===== src/rtl/reset_sequencer_if.sv =====
// Board-side reset inputs and sequenced domain-reset outputs of the reset sequencer.
// The master side drives the raw pins; the sequencer connects as slave.
interface reset_sequencer_if #(
  parameter int N_DOMAINS = 3
);
  logic                 ext_reset_n;
  logic                 pll_locked;
  logic [N_DOMAINS-1:0] dom_rst_n;
  logic                 all_released;
  logic                 lock_lost;
  logic [1:0]           state_o;

  modport master (
    output ext_reset_n, pll_locked,
    input  dom_rst_n, all_released, lock_lost, state_o
  );

  modport slave (
    input  ext_reset_n, pll_locked,
    output dom_rst_n, all_released, lock_lost, state_o
  );
endinterface


===== src/rtl/reset_sequencer.sv =====
// Conditions the board button and PLL lock, holds all domains in reset, then releases
// N_DOMAINS resets in order; any loss of button or lock drops every domain back to reset.
module reset_sequencer #(
  parameter int SYNC_STAGES     = 2,
  parameter int DEBOUNCE_CYCLES = 4,
  parameter int HOLD_CYCLES     = 16,
  parameter int N_DOMAINS       = 3,
  parameter int GAP_CYCLES      = 8
) (
  input logic              clk,
  input logic              rst_n,
  reset_sequencer_if.slave bus
);
  localparam int MAX_HG  = (HOLD_CYCLES > GAP_CYCLES) ? HOLD_CYCLES : GAP_CYCLES;
  localparam int MAX_CNT = (MAX_HG > DEBOUNCE_CYCLES) ? MAX_HG : DEBOUNCE_CYCLES;
  localparam int CNT_W   = $clog2(MAX_CNT + 1);
  localparam int IDX_W   = $clog2(N_DOMAINS + 1);

  localparam logic [CNT_W-1:0] HOLD_LAST = CNT_W'(HOLD_CYCLES - 1);
  localparam logic [CNT_W-1:0] GAP_LAST  = CNT_W'(GAP_CYCLES - 1);
  localparam logic [CNT_W-1:0] DEB_FULL  = CNT_W'(DEBOUNCE_CYCLES);
  localparam logic [IDX_W-1:0] IDX_LAST  = IDX_W'(N_DOMAINS - 1);

  typedef enum logic [1:0] {
    S_ASSERT  = 2'd0,
    S_HOLD    = 2'd1,
    S_RELEASE = 2'd2,
    S_RUN     = 2'd3
  } state_t;

  function automatic logic [CNT_W-1:0] sat_inc(input logic [CNT_W-1:0] v,
                                              input logic [CNT_W-1:0] lim);
    return (v == lim) ? v : v + 1'b1;
  endfunction

  logic [SYNC_STAGES-1:0] ext_sync, lock_sync;
  logic                   ext_s, lock_s;
  logic [CNT_W-1:0]       deb_cnt;
  logic                   ext_ok, ext_ok_nxt, rel_ok, lock_bad;

  state_t               state, state_nxt;
  logic [CNT_W-1:0]     cnt, cnt_nxt;
  logic [IDX_W-1:0]     idx, idx_nxt;
  logic [N_DOMAINS-1:0] dom, dom_nxt;
  logic                 all_rel, all_nxt, lost, lost_nxt;

  assign ext_s  = ext_sync[SYNC_STAGES-1];
  assign lock_s = lock_sync[SYNC_STAGES-1];
  // Release needs a full debounce window; a single low sample drops ext_ok straight into rel_ok.
  assign ext_ok_nxt = ext_s & (ext_ok | (deb_cnt == DEB_FULL));

  always_ff @(posedge clk) begin
    if (!rst_n) begin
      ext_sync  <= '0;
      lock_sync <= '0;
      deb_cnt   <= '0;
      ext_ok    <= 1'b0;
      rel_ok    <= 1'b0;
      lock_bad  <= 1'b0;
    end else begin
      ext_sync  <= {ext_sync[SYNC_STAGES-2:0], bus.ext_reset_n};
      lock_sync <= {lock_sync[SYNC_STAGES-2:0], bus.pll_locked};
      deb_cnt   <= ext_s ? sat_inc(deb_cnt, DEB_FULL) : '0;
      ext_ok    <= ext_ok_nxt;
      rel_ok    <= ext_ok_nxt & lock_s;
      lock_bad  <= ~lock_s;
    end
  end

  always_comb begin
    state_nxt = state;
    cnt_nxt   = cnt;
    idx_nxt   = idx;
    dom_nxt   = dom;
    all_nxt   = all_rel;
    lost_nxt  = lost;
    unique case (state)
      S_ASSERT: begin
        dom_nxt = '0;
        all_nxt = 1'b0;
        if (rel_ok) begin
          state_nxt = S_HOLD;
          cnt_nxt   = '0;
        end
      end
      S_HOLD: begin
        if (cnt == HOLD_LAST) begin
          state_nxt = S_RELEASE;
          cnt_nxt   = '0;
          idx_nxt   = '0;
          dom_nxt   = N_DOMAINS'(1);
        end else begin
          cnt_nxt = cnt + 1'b1;
        end
      end
      S_RELEASE: begin
        // Released bits are contiguous from bit 0, so the next domain is a shift-in of a one.
        if (idx == IDX_LAST) begin
          state_nxt = S_RUN;
          dom_nxt   = '1;
          all_nxt   = 1'b1;
          cnt_nxt   = '0;
        end else if (cnt == GAP_LAST) begin
          idx_nxt = idx + 1'b1;
          cnt_nxt = '0;
          dom_nxt = (dom << 1) | N_DOMAINS'(1);
        end else begin
          cnt_nxt = cnt + 1'b1;
        end
      end
      S_RUN: begin
        dom_nxt = '1;
        all_nxt = 1'b1;
      end
      default: state_nxt = S_ASSERT;
    endcase

    if (state != S_ASSERT && !rel_ok) begin
      state_nxt = S_ASSERT;
      cnt_nxt   = '0;
      idx_nxt   = '0;
      dom_nxt   = '0;
      all_nxt   = 1'b0;
      if (lock_bad) lost_nxt = 1'b1;
    end
  end

  always_ff @(posedge clk) begin
    if (!rst_n) begin
      state   <= S_ASSERT;
      cnt     <= '0;
      idx     <= '0;
      dom     <= '0;
      all_rel <= 1'b0;
      lost    <= 1'b0;
    end else begin
      state   <= state_nxt;
      cnt     <= cnt_nxt;
      idx     <= idx_nxt;
      dom     <= dom_nxt;
      all_rel <= all_nxt;
      lost    <= lost_nxt;
    end
  end

  assign bus.dom_rst_n    = dom;
  assign bus.all_released = all_rel;
  assign bus.lock_lost    = lost;
  assign bus.state_o      = state;
endmodule


===== src/flat_wrapper.sv =====
// flat-port wrapper written by rule: the top's interface ports become plain ports
module reset_sequencer_flat 
#(
  parameter int SYNC_STAGES     = 2,
  parameter int DEBOUNCE_CYCLES = 4,
  parameter int HOLD_CYCLES     = 16,
  parameter int N_DOMAINS       = 3,
  parameter int GAP_CYCLES      = 8
)
  (clk, rst_n, bus_ext_reset_n, bus_pll_locked, bus_dom_rst_n, bus_all_released, bus_lock_lost, bus_state_o);
  reset_sequencer_if #(.N_DOMAINS(N_DOMAINS)) bus_i ();
  input logic clk;
  input logic rst_n;
  input wire logic [$bits(bus_i.ext_reset_n)-1:0] bus_ext_reset_n;
  input wire logic [$bits(bus_i.pll_locked)-1:0] bus_pll_locked;
  output wire logic [$bits(bus_i.dom_rst_n)-1:0] bus_dom_rst_n;
  output wire logic [$bits(bus_i.all_released)-1:0] bus_all_released;
  output wire logic [$bits(bus_i.lock_lost)-1:0] bus_lock_lost;
  output wire logic [$bits(bus_i.state_o)-1:0] bus_state_o;
  assign bus_i.ext_reset_n = bus_ext_reset_n;
  assign bus_i.pll_locked = bus_pll_locked;
  assign bus_dom_rst_n = bus_i.dom_rst_n;
  assign bus_all_released = bus_i.all_released;
  assign bus_lock_lost = bus_i.lock_lost;
  assign bus_state_o = bus_i.state_o;
  reset_sequencer #(.SYNC_STAGES(SYNC_STAGES), .DEBOUNCE_CYCLES(DEBOUNCE_CYCLES), .HOLD_CYCLES(HOLD_CYCLES), .N_DOMAINS(N_DOMAINS), .GAP_CYCLES(GAP_CYCLES)) u_core (.clk(clk), .rst_n(rst_n), .bus(bus_i));
endmodule

===== config.mk =====
export PLATFORM = asap7
export DESIGN_NAME = reset_sequencer_flat
export DESIGN_NICKNAME = d
export VERILOG_FILES = /design/src/rtl/reset_sequencer_if.sv /design/src/rtl/reset_sequencer.sv /design/src/flat_wrapper.sv
export SDC_FILE = /design/constraint.sdc
export NUM_CORES = 1
export LEC_CHECK = 0
export ABC_AREA = 1
export ABC_CLOCK_PERIOD_IN_PS = 300
export BUFFER_PORTS_ARGS = -buffer_cell BUFx2_ASAP7_75t_R
export CORE_MARGIN = 2.5
export CORE_UTILIZATION = 35
export CORNER = TC
export DETAILED_ROUTE_END_ITERATION = 7
export HOLD_SLACK_MARGIN = 12.0
export PLACE_DENSITY_LB_ADDON = 0.05
export RECOVER_POWER = 50
export SLEW_MARGIN = 20
export SYNTH_ARGS = -nofsm -noshare
export SYNTH_HDL_FRONTEND = slang
export SYNTH_SLANG_ARGS = --single-unit

===== constraint.sdc =====
# times in ps, capacitances in fF
create_clock -name clk -period 300 [get_ports clk]
set_clock_uncertainty 5 [all_clocks]
set_input_delay 90 -clock clk [delete_from_list [all_inputs] [get_ports clk]]
set_output_delay 90 -clock clk [all_outputs]
set_load 10 [all_outputs]

==> results of run 1 <==
## worst max-delay path by stage
| stage | startpoint | to | slack [ps] |
|---|---|---|---|
| final | u_core.bus.state_o[0]$_SDFFE_PP0P_ | u_core.cnt[2]$_SDFFE_PP0P_ | 15 |
| after global routing | u_core.bus.state_o[0]$_SDFFE_PP0P_ | u_core.cnt[2]$_SDFFE_PP0P_ | 6 |
| after CTS | u_core.bus.state_o[1]$_SDFFE_PP0P_ | bus_state_o[1] | 3 |
| after detailed placement | rst_n | u_core.cnt[0]$_SDFFE_PP0P_ | 29 |
| after global placement | rst_n | u_core.cnt[0]$_SDFFE_PP0P_ | 31 |
| after floorplan | u_core.bus.state_o[1]$_SDFFE_PP0P_ | u_core.cnt[2]$_SDFFE_PP0P_ | 42 |
## layout make-up
type / instances / share of cell area [%]
multi-input cells: 95 / 45.7
flip-flops and latches: 26 / 35.5
well taps: 52 / 7.09
inverters: 25 / 6.13
repair buffers: 13 / 4.57
clock buffers: 3 / 1.02
## report_power, final
part	internal [mW]	switching, mW	total, mW	leakage [nW]
Combinational	0.00202	0.00329	0.00532	14.2
Sequential	0.102	0.000599	0.103	5.78
Clock	0.0105	0.0291	0.0396	0.205
Total	0.115	0.0330	0.148	20.2
## cells by family (layout without fill, tap and decap cells)
group                  after synthesis  count (layout)  share of synthesized area, %
XOR/XNOR                             1               1                         0.845
AND/OR/NAND/NOR                     69              69                          36.6
AO/OA/AOI/OAI                       25              25                          14.4
flip-flops                          26              26                          39.9
buffers and inverters               26              41                          8.29
## layer usage
layer	share of wire, %	routed length (um)
M2	41	114
M5	2.1	6
M3	50	141
M6	0	0
M4	6.1	17
M7	0	0
## repair_timing
action	4_1_cts	5_1_grt
endpoints found under the setup margin	1	1
gates resized for setup	1	0
setup buffers	0	1
## through the flow
stage	power, mW	cell area [um^2]	cells	setup slack, ps	hold WS (ps)
global placement	0.113	21.1	210	31.1	44.2
finish	0.148	21.4	214	15.5	43.1
floorplan	0.112	19.0	147	41.8	43.6
detailed placement	0.113	21.1	210	28.8	44.6
CTS	0.150	21.4	213	3.05	43.7
global route	0.152	21.4	214	6.12	41.9
## sequential cells by signal, indices dropped and copies added, names as in the netlist
signal and cells:
u_core.bus.all_released 1, u_core.bus.dom_rst_n 3, u_core.bus.lock_lost 1, u_core.bus.state_o 2
u_core.cnt 5, u_core.deb_cnt 5, u_core.ext_ok 1, u_core.ext_sync 2
u_core.idx 2, u_core.lock_bad 1, u_core.lock_sync 2, u_core.rel_ok 1
## worst max-delay path, cell delays in order, from the launching register on
cell	delay, ps
DFFHQNx1	83
BUFx2	39
NOR2x1	34
INVx3	16
NAND2x1	29
NAND2x1	22
NAND2x1	15
AND3x2	29
## placed cells by master, fill, tap and decap left out
master	instances
OA21x2	5
INVx2	1
INVx1	20
AOI21x1	5
DFFHQNx1	25
OR2x2	1
NAND2x2	3
INVx8	1
BUFx3	2
AO21x1	4
NOR3x1	2
NOR2x2	5
AND3x2	1
INVx4	1
BUFx2	14
INVx3	2
AND3x1	6
DFFHQNx2	1
OAI21x1	11
AND2x4	2
NAND2x1	20
AND5x1	1
NAND3x1	1
NOR2x1	16
XOR2x2	1
AND2x2	11
==> reports/results.txt, run 1 <==
Outcome: completed
Cts hold-fix bufs: 0
Die area: 153 um^2
H-tree depth: 1
Worst r2r src: u_core.bus.state_o[0]$_SDFFE_PP0P_
FP Rows: 26
# diodes: 0
Reg2reg end: u_core.cnt[2]$_SDFFE_PP0P_
Final #Nets: 168
CTS tree: built
# port buffers: 10
Global Route Usage Sum: 2.38%
Synth top area share: 39.9%
Root Buffer: BUFx2
Clock latency on the worst-skew pair: 50 ps
Worst Tran Pin Value: 63.7 ps
Max transition margin: 80.1%
Area of the multi-input gates: 9.77 um^2
Seq. cell area: 7.60 um^2
Starting density of the core: 37.1%
RSZ-0062 raised after global routing: no
Final setup viols: 0
Async set-or-reset flop fraction in the synthesized netlist: 0%
Post-DRT Antenna Nets: 0
Largest net degree at the start of global routing: 14
Crit start category: register
Worst min-delay path endpoint: u_core.ext_sync[1]$_SDFF_PN0_
Final Hold Fails: 0
M4 usage: 1.18%
IO Pins: 11
Area leader, netlist: DFFHQNx1
Syn Area/Cell: 0.129 um^2
Register bit total from synthesis: 26
Vias: 1066
Max-cap violations: 0
Critical Path RT: 334 ps
GPL Wtd Cong: 0.518
Worst hold path cell count: 1
Min-delay src: u_core.ext_sync[0]$_SDFF_PN0_
Max Slew Vio Count: 0
Syn Nets: 151
CP Class: reg2reg
PD cells: 6910 nW/um^2
Synth top cells by count: 26 x DFFHQNx1, 20 x INVx1, 20 x NAND2x1, 15 x NOR2x1
Fin crit period: 285 ps
CTS Buffer Depth: 2
Type of the most critical hold path: reg2reg
Sink Count: 26
Final wirelength: 280 um
LEAKAGE: 20.2 nW
Wirelength per Cell: 1.31 um
VDD IR-drop max: 0.00138 V
Layout cell share with drive strength beyond 1: 31.5%
Share of synthesized area occupied by flip-flops and latches: 39.9%
Register clock-pin slew on the reported worst setup and hold paths: 41 ps
FILL cells: 280
R2r setup slk: 15 ps
Synth warnings: 1
Most numerous cell in the Yosys netlist: DFFHQNx1
Yosys cell types: 24
Top_reg_cell synth: DFFHQNx1
Layout area overhead: 12.7%
GR Overflow Total: 0
M2 Resource Use GR: 4.60%
CP Max Fanout: 5
Fmax: 3510 MHz
Dpl hpwl: 229 um
Number of global-route vias before repair: 1074
Setup TNS: 0 ps
Final Core Density: 41.8%
Synthesized cell area: 19.0 um^2
Critical Path Sink Type: register
Area contributors post-synth: DFFHQNx1 40%, NAND2x1 9.2%, NOR2x1 6.9%
Initial DRC Count: 5
First-pass GRT wire length: 466 um
Syn Inst Count: 147
Grt M3 use: 4.98%
GR peak layer: M3
Worst r2r path cells: 7
CTS buffer count: 3
Die Width: 12.4 um
Critical Path AT: 319 ps
Core box area: 51.2 um^2
Pre-antenna DRT Iters: 2
Drt drc: 0
Final Cycle Share: 94.8%
Die H: 12.4 um
Via density per instance: 4.98
Note: power is estimated with default switching activity, not from simulation.
==> run 2: changes to the inputs <==
--- a/config.mk
+++ b/config.mk
@@ -12,6 +12,7 @@
 export CORE_UTILIZATION = 35
 export CORNER = TC
 export DETAILED_ROUTE_END_ITERATION = 7
+export GPL_TIMING_DRIVEN = 0
 export HOLD_SLACK_MARGIN = 12.0
 export PLACE_DENSITY_LB_ADDON = 0.05
 export RECOVER_POWER = 50
==> run 2 against run 1 <==
  * Clock power rose by 21%
  * Die area did not move
  * Sequential share of layout area is 0.62 points lower
  * Critical endpoint is now bus_state_o[0]
  * Largest cell class unchanged
  * Largest power group unchanged
==> reports/results.txt, run 2 (same netlist as run 1, synthesis figures left out) <==
Max Slew Vio Count: 0 (unchanged)
Die area: 153 um^2 (unchanged)
Worst Tran Pin Value: 63.9 ps (was 63.7 ps)
Die Width: 12.4 um (unchanged)
# port buffers: 10 (unchanged)
Final setup viols: 0 (unchanged)
DP Worst Slack: 19.4 ps (was 28.8 ps)
FP Rows: 26 (unchanged)
Crit start category: register (unchanged)
Vias: 1084 (was 1066)
Final Hold Fails: 0 (unchanged)
Pint: 0.121 mW (was 0.115 mW)
First-pass GRT wire length: 474 um (was 466 um)
CTS buffer count: 3 (unchanged)
Die H: 12.4 um (unchanged)
Layout cell share with drive strength beyond 1: 31.9% (was 31.5%)
Design Power: 0.156 mW (was 0.148 mW)
Commonest non-fill, non-tap cell in the layout: DFFHQNx1 (unchanged)
CP Max Fanout: 7 (was 5)
H-tree depth: 1 (unchanged)
Critical Path Sink Type: output pin (was register)
Cts hold-fix bufs: 0 (unchanged)
# diodes: 0 (unchanged)
Post-DRT Antenna Nets: 0 (unchanged)
Min-delay src: u_core.lock_sync[0]$_SDFF_PN0_ (was u_core.ext_sync[0]$_SDFF_PN0_)
Design area: 21.7 um^2 (was 21.4 um^2)
GR Overflow Total: 0 (unchanged)
Most frequent cells in the layout: 26 x DFFHQNx1, 20 x INVx1, 20 x NAND2x1 (was 25 x DFFHQNx1, 20 x INVx1, 20 x NAND2x1)
Net Sw Power: 0.0353 mW (was 0.0330 mW)
Max transition margin: 80.0% (was 80.1%)
Largest net degree at the start of global routing: 15 (was 14)
Type of the most critical hold path: reg2reg (unchanged)
Wirelength per Cell: 1.30 um (was 1.31 um)
R2r setup slk: 37 ps (was 15 ps)
WHS: 43.0 ps (was 43.1 ps)
RSZ-0062 raised after global routing: no (unchanged)
Outcome: completed (unchanged)
Max-cap violations: 0 (unchanged)
Global Route Usage Sum: 2.39% (was 2.38%)
Placed Area: 21.2 um^2 (was 21.1 um^2)
CTS Buffer Depth: 2 (unchanged)
Root Buffer: BUFx2 (unchanged)
Layout area overhead: 14.4% (was 12.7%)
Max Used Layer: M5 (unchanged)
Drt drc: 0 (unchanged)
M4 wire len: 19 um (was 17 um)
CTS tree: built (unchanged)
Area of the multi-input gates: 9.83 um^2 (was 9.77 um^2)
Reg power frac: 65.9% (was 69.6%)
Clock power frac: 30.6% (was 26.8%)
PD cells: 7190 nW/um^2 (was 6910 nW/um^2)
Worst min-delay path endpoint: u_core.lock_sync[1]$_SDFF_PN0_ (was u_core.ext_sync[1]$_SDFF_PN0_)
Pre-antenna DRT Iters: 2 (unchanged)
Sink Count: 26 (unchanged)
Sw Share: 22.6% (was 22.3%)
Worst r2r path cells: 6 (was 7)
DRT M2 WL: 113 um (was 114 um)
VDD IR-drop max: 0.00185 V (was 0.00138 V)
Via density per instance: 5.04 (was 4.98)
Starting density of the core: 37.1% (unchanged)
CP Class: reg2out (was reg2reg)
Dpl hpwl: 223 um (was 229 um)
Critical Path RT: 205 ps (was 334 ps)
Final wirelength: 279 um (was 280 um)
Combinational share of power: 3.5% (was 3.6%)
Fmax: 3460 MHz (was 3510 MHz)
Register clock-pin slew on the reported worst setup and hold paths: 44 ps (was 41 ps)
Number of global-route vias before repair: 1062 (was 1074)
Worst r2r src: u_core.bus.state_o[1]$_SDFFE_PP0P_ (was u_core.bus.state_o[0]$_SDFFE_PP0P_)
Final Cycle Share: 96.2% (was 94.8%)
M3 WL: 142 um (was 141 um)
Final worst setup slack: 11.3 ps (was 15.5 ps)
IO Pins: 11 (unchanged)
Setup TNS: 0 ps (unchanged)
Final #Nets: 168 (unchanged)
Initial DRC Count: 21 (was 5)
Seq. cell area: 7.58 um^2 (was 7.60 um^2)
Critical Path AT: 194 ps (was 319 ps)
LEAKAGE: 21.0 nW (was 20.2 nW)
Fin crit period: 289 ps (was 285 ps)
Worst hold path cell count: 1 (unchanged)
Core box area: 51.2 um^2 (unchanged)
Reg2reg end: u_core.cnt[0]$_SDFFE_PP0P_ (was u_core.cnt[2]$_SDFFE_PP0P_)
FILL cells: 267 (was 280)
GPL Wtd Cong: 0.519 (was 0.518)
Clock latency on the worst-skew pair: 51 ps (was 50 ps)
run 2: worst max-delay path by stage:
stage	start	to	slack [ps]
floorplan	u_core.bus.state_o[1]$_SDFFE_PP0P_	u_core.cnt[2]$_SDFFE_PP0P_	42
global placement	rst_n	u_core.cnt[0]$_SDFFE_PP0P_	20
detailed placement	rst_n	u_core.cnt[0]$_SDFFE_PP0P_	19
CTS	u_core.bus.state_o[1]$_SDFFE_PP0P_	bus_state_o[1]	1
global route	u_core.bus.state_o[0]$_SDFFE_PP0P_	bus_state_o[0]	3
finish	u_core.bus.state_o[0]$_SDFFE_PP0P_	bus_state_o[0]	11
run 2: power groups by stage:
stage	Clock (mW)	Sequential [mW]	Combinational, mW
global placement	0	0.108	0.00549
detailed placement	0	0.108	0.00554
CTS	0.0494	0.103	0.00556
global route	0.0530	0.103	0.00577
floorplan	0	0.108	0.00418
finish	0.0478	0.103	0.00547
run 2: what timing repair did:
item | CTS | global route
setup buffers | 0 | 2
resized for setup | 1 | 1
setup endpoints to repair | 1 | 1
run 2: final cells by class:
type / count / area share [%]
multi-input combinational: 95 / 45.2
sequential: 26 / 34.9
tap: 52 / 6.98
inverter: 25 / 6.04
timing repair buffer: 12 / 4.09
clock buffer: 4 / 1.54
buffer: 1 / 1.21
run 2: worst max-delay path, stage by stage (launching register included):
cell	delay (ps)
DFFHQNx1	68
BUFx12f	27
INVx8	9
BUFx2	36
run 2: per-stage QoR:
step,util (%),cells
finish,42.5,215
CTS,42.2,213
detailed placement,41.5,209
global placement,41.5,209
global route,42.5,215
floorplan,-,147
run 2: metal layers:
layer / vias up / track usage [%]
M3: 25 / 4.98
M6: 0 / 0
M2: 568 / 4.85
M1: 484 / -
M4: 7 / 1.26
M7: - / 0
M5: 0 / 0.481
==> run 3: changes to the inputs <==
--- a/config.mk
+++ b/config.mk
@@ -14,7 +14,6 @@
 export DETAILED_ROUTE_END_ITERATION = 7
 export GPL_TIMING_DRIVEN = 0
 export HOLD_SLACK_MARGIN = 12.0
-export PLACE_DENSITY_LB_ADDON = 0.05
 export RECOVER_POWER = 50
 export SLEW_MARGIN = 20
 export SYNTH_ARGS = -nofsm -noshare
==> run 3 against run 2 <==
  * Sequential power is essentially flat
  * Non-clock buffer count is 1 lower
  * Clock-buffer cell count fell by 1
  * Via count rose by 4.2%
  * Highest routed layer unchanged
  * Largest power group unchanged
  * Worst setup slack got worse by 0.17 ps
  * Register-to-register slack better by 7 ps
  * Flip-flop and latch count did not move
  * Combinational power is essentially flat
  * Final area down 0.54%
  * Power down 2.6%
  * Clock power down 8.4%
==> reports/results.txt, run 3 (same netlist as run 1, synthesis figures left out) <==
Starting density of the core: 37.1% (unchanged)
LEAKAGE: 20.8 nW (was 21.0 nW)
Fin crit period: 289 ps (about the same)
Final setup viols: 0 (unchanged)
CTS tree: built (unchanged)
RSZ-0062 raised after global routing: no (unchanged)
Largest net degree at the start of global routing: 16 (was 15)
CTS Buffer Depth: 2 (unchanged)
PD cells: 7040 nW/um^2 (was 7190 nW/um^2)
FP Rows: 26 (unchanged)
Commonest non-fill, non-tap cell in the layout: DFFHQNx1 (unchanged)
Cts hold-fix bufs: 0 (unchanged)
Vias: 1129 (was 1084)
M4 wire len: 27 um (was 19 um)
# diodes: 0 (unchanged)
Global Route Usage Sum: 2.38% (was 2.39%)
Initial DRC Count: 29 (was 21)
CP Max Fanout: 7 (unchanged)
Register clock-pin slew on the reported worst setup and hold paths: 46 ps (was 44 ps)
H-tree depth: 1 (unchanged)
Post-DRT Antenna Nets: 0 (unchanged)
Root Buffer: BUFx2 (unchanged)
Combinational share of power: 3.6% (was 3.5%)
GPL Wtd Cong: 0.500 (was 0.519)
Critical Path Sink Type: output pin (unchanged)
Layout area overhead: 13.8% (was 14.4%)
Type of the most critical hold path: in2reg (was reg2reg)
Max-cap violations: 0 (unchanged)
Fin cells: 214 (was 215)
Core box area: 51.2 um^2 (unchanged)
DP Cell Count: 209 (unchanged)
Sink Count: 26 (unchanged)
CTS buffer count: 3 (unchanged)
Final Hold Fails: 0 (unchanged)
Clock power frac: 28.8% (was 30.6%)
CP Class: reg2out (unchanged)
Critical Path RT: 205 ps (about the same)
Final Cycle Share: 96.3% (was 96.2%)
Critical path, cell by cell: BUFx12f, INVx8, BUFx2 (unchanged)
Crit start category: register (unchanged)
CP delay by family, top: buffers and inverters (unchanged)
Max transition margin: 82.4% (was 80.0%)
Die H: 12.4 um (unchanged)
Sw Share: 23.6% (was 22.6%)
Most frequent cells in the layout: 25 x DFFHQNx1, 20 x INVx1, 20 x NAND2x1 (was 26 x DFFHQNx1, 20 x INVx1, 20 x NAND2x1)
Reg power frac: 67.6% (was 65.9%)
Via density per instance: 5.28 (was 5.04)
Max Slew Vio Count: 0 (unchanged)
Dpl hpwl: 235 um (was 223 um)
CP Buf/Inv Count: 3 (unchanged)
IO Pins: 11 (unchanged)
Largest stage delay on the critical path: 68 ps (about the same)
Outcome: completed (unchanged)
# port buffers: 10 (unchanged)
Layout cell share with drive strength beyond 1: 32.1% (was 31.9%)
Design Power: 0.152 mW (was 0.156 mW)
GR Overflow Total: 0 (unchanged)
Wirelength per Cell: 1.30 um (about the same)
Final #Nets: 167 (was 168)
DRT M2 WL: 111 um (was 113 um)
Critical Path AT: 194 ps (about the same)
Drt drc: 0 (unchanged)
Clock latency on the worst-skew pair: 52 ps (was 51 ps)
Worst Tran Pin Value: 56.2 ps (was 63.9 ps)
M3 WL: 137 um (was 142 um)
Setup TNS: 0 ps (unchanged)
Die area: 153 um^2 (unchanged)
Pre-antenna DRT Iters: 2 (unchanged)
Pint: 0.116 mW (was 0.121 mW)
Die Width: 12.4 um (unchanged)
Number of global-route vias before repair: 1169 (was 1062)
Final wirelength: 279 um (unchanged)
First-pass GRT wire length: 482 um (was 474 um)
VDD IR-drop max: 0.00172 V (was 0.00185 V)
Slowest CP cell: DFFHQNx1 (unchanged)
Net Sw Power: 0.0359 mW (was 0.0353 mW)
Fmax: 3460 MHz (about the same)
==> run 3: cell count changes in the layout (fill, tap and decap cells not counted) <==
| cell | change |
|---|---|
| BUFx3 | -1 |
| BUFx4f | -1 |
| DFFHQNx1 | -1 |
| DFFHQNx2 | +1 |
| INVx3 | +1 |
==> run 3: what timing repair did <==
action	4_1_cts	5_1_grt
gates resized for setup	1	0
endpoints found under the setup margin	1	1
setup buffers	0	1
hold endpoints to repair	0	0
pin swaps	0	0
==> run 3: final timing paths <==
kind / cells after the start / from / end / slack (ps)
max: 3 / u_core.bus.state_o[0]$_SDFFE_PP0P_ / bus_state_o[0] / 11
min: 2 / bus_ext_reset_n / u_core.ext_sync[0]$_SDFF_PN0_ / 44
max reg2reg: 6 / u_core.bus.state_o[1]$_SDFFE_PP0P_ / u_core.cnt[0]$_SDFFE_PP0P_ / 44
min reg2reg: 1 / u_core.lock_sync[0]$_SDFF_PN0_ / u_core.lock_sync[1]$_SDFF_PN0_ / 44
==> run 3: power by group through the flow <==
stage                     Sequential (mW)  Combinational (mW)  Clock (mW)
after floorplan                     0.108             0.00418           0
after global routing                0.103             0.00578      0.0477
after CTS                           0.103             0.00555      0.0453
after detailed placement            0.108             0.00555           0
after global placement              0.108             0.00544           0
final                               0.103             0.00546      0.0438
==> run 3: stage by stage <==
| step | hold WS (ps) | worst slack, ps | utilization (%) | area [um^2] |
|---|---|---|---|---|
| 6_report | 43.5 | 11.1 | 42.2 | 21.6 |
| 5_1_grt | 38.9 | 4.24 | 42.2 | 21.6 |
| 4_1_cts | 41.6 | 0.775 | 42.1 | 21.5 |
| 3_5_place_dp | 45.1 | 20.7 | 41.5 | 21.2 |
| 3_3_place_gp | 44.5 | 22.9 | 41.5 | 21.2 |
| 2_1_floorplan | 43.6 | 41.8 | - | 19.0 |
==> run 3: layout make-up <==
type                       count  area (um^2)
buffer                         1        0.262
sequential                    26         7.60
clock inverter                 1       0.0729
fill                         271         29.6
clock buffer                   3        0.219
multi-input combinational     95         9.83
timing repair buffer          11        0.802
tap                           52         1.52
inverter                      25         1.31
==> run 3: metal layers <==
metal	share of wire, %	up-vias	track usage [%]
M3	49	26	4.98
M5	1.4	0	0.561
M1	-	482	-
M4	9.7	6	1.47
M2	40	615	4.53
M7	0	-	0
M6	0	0	0
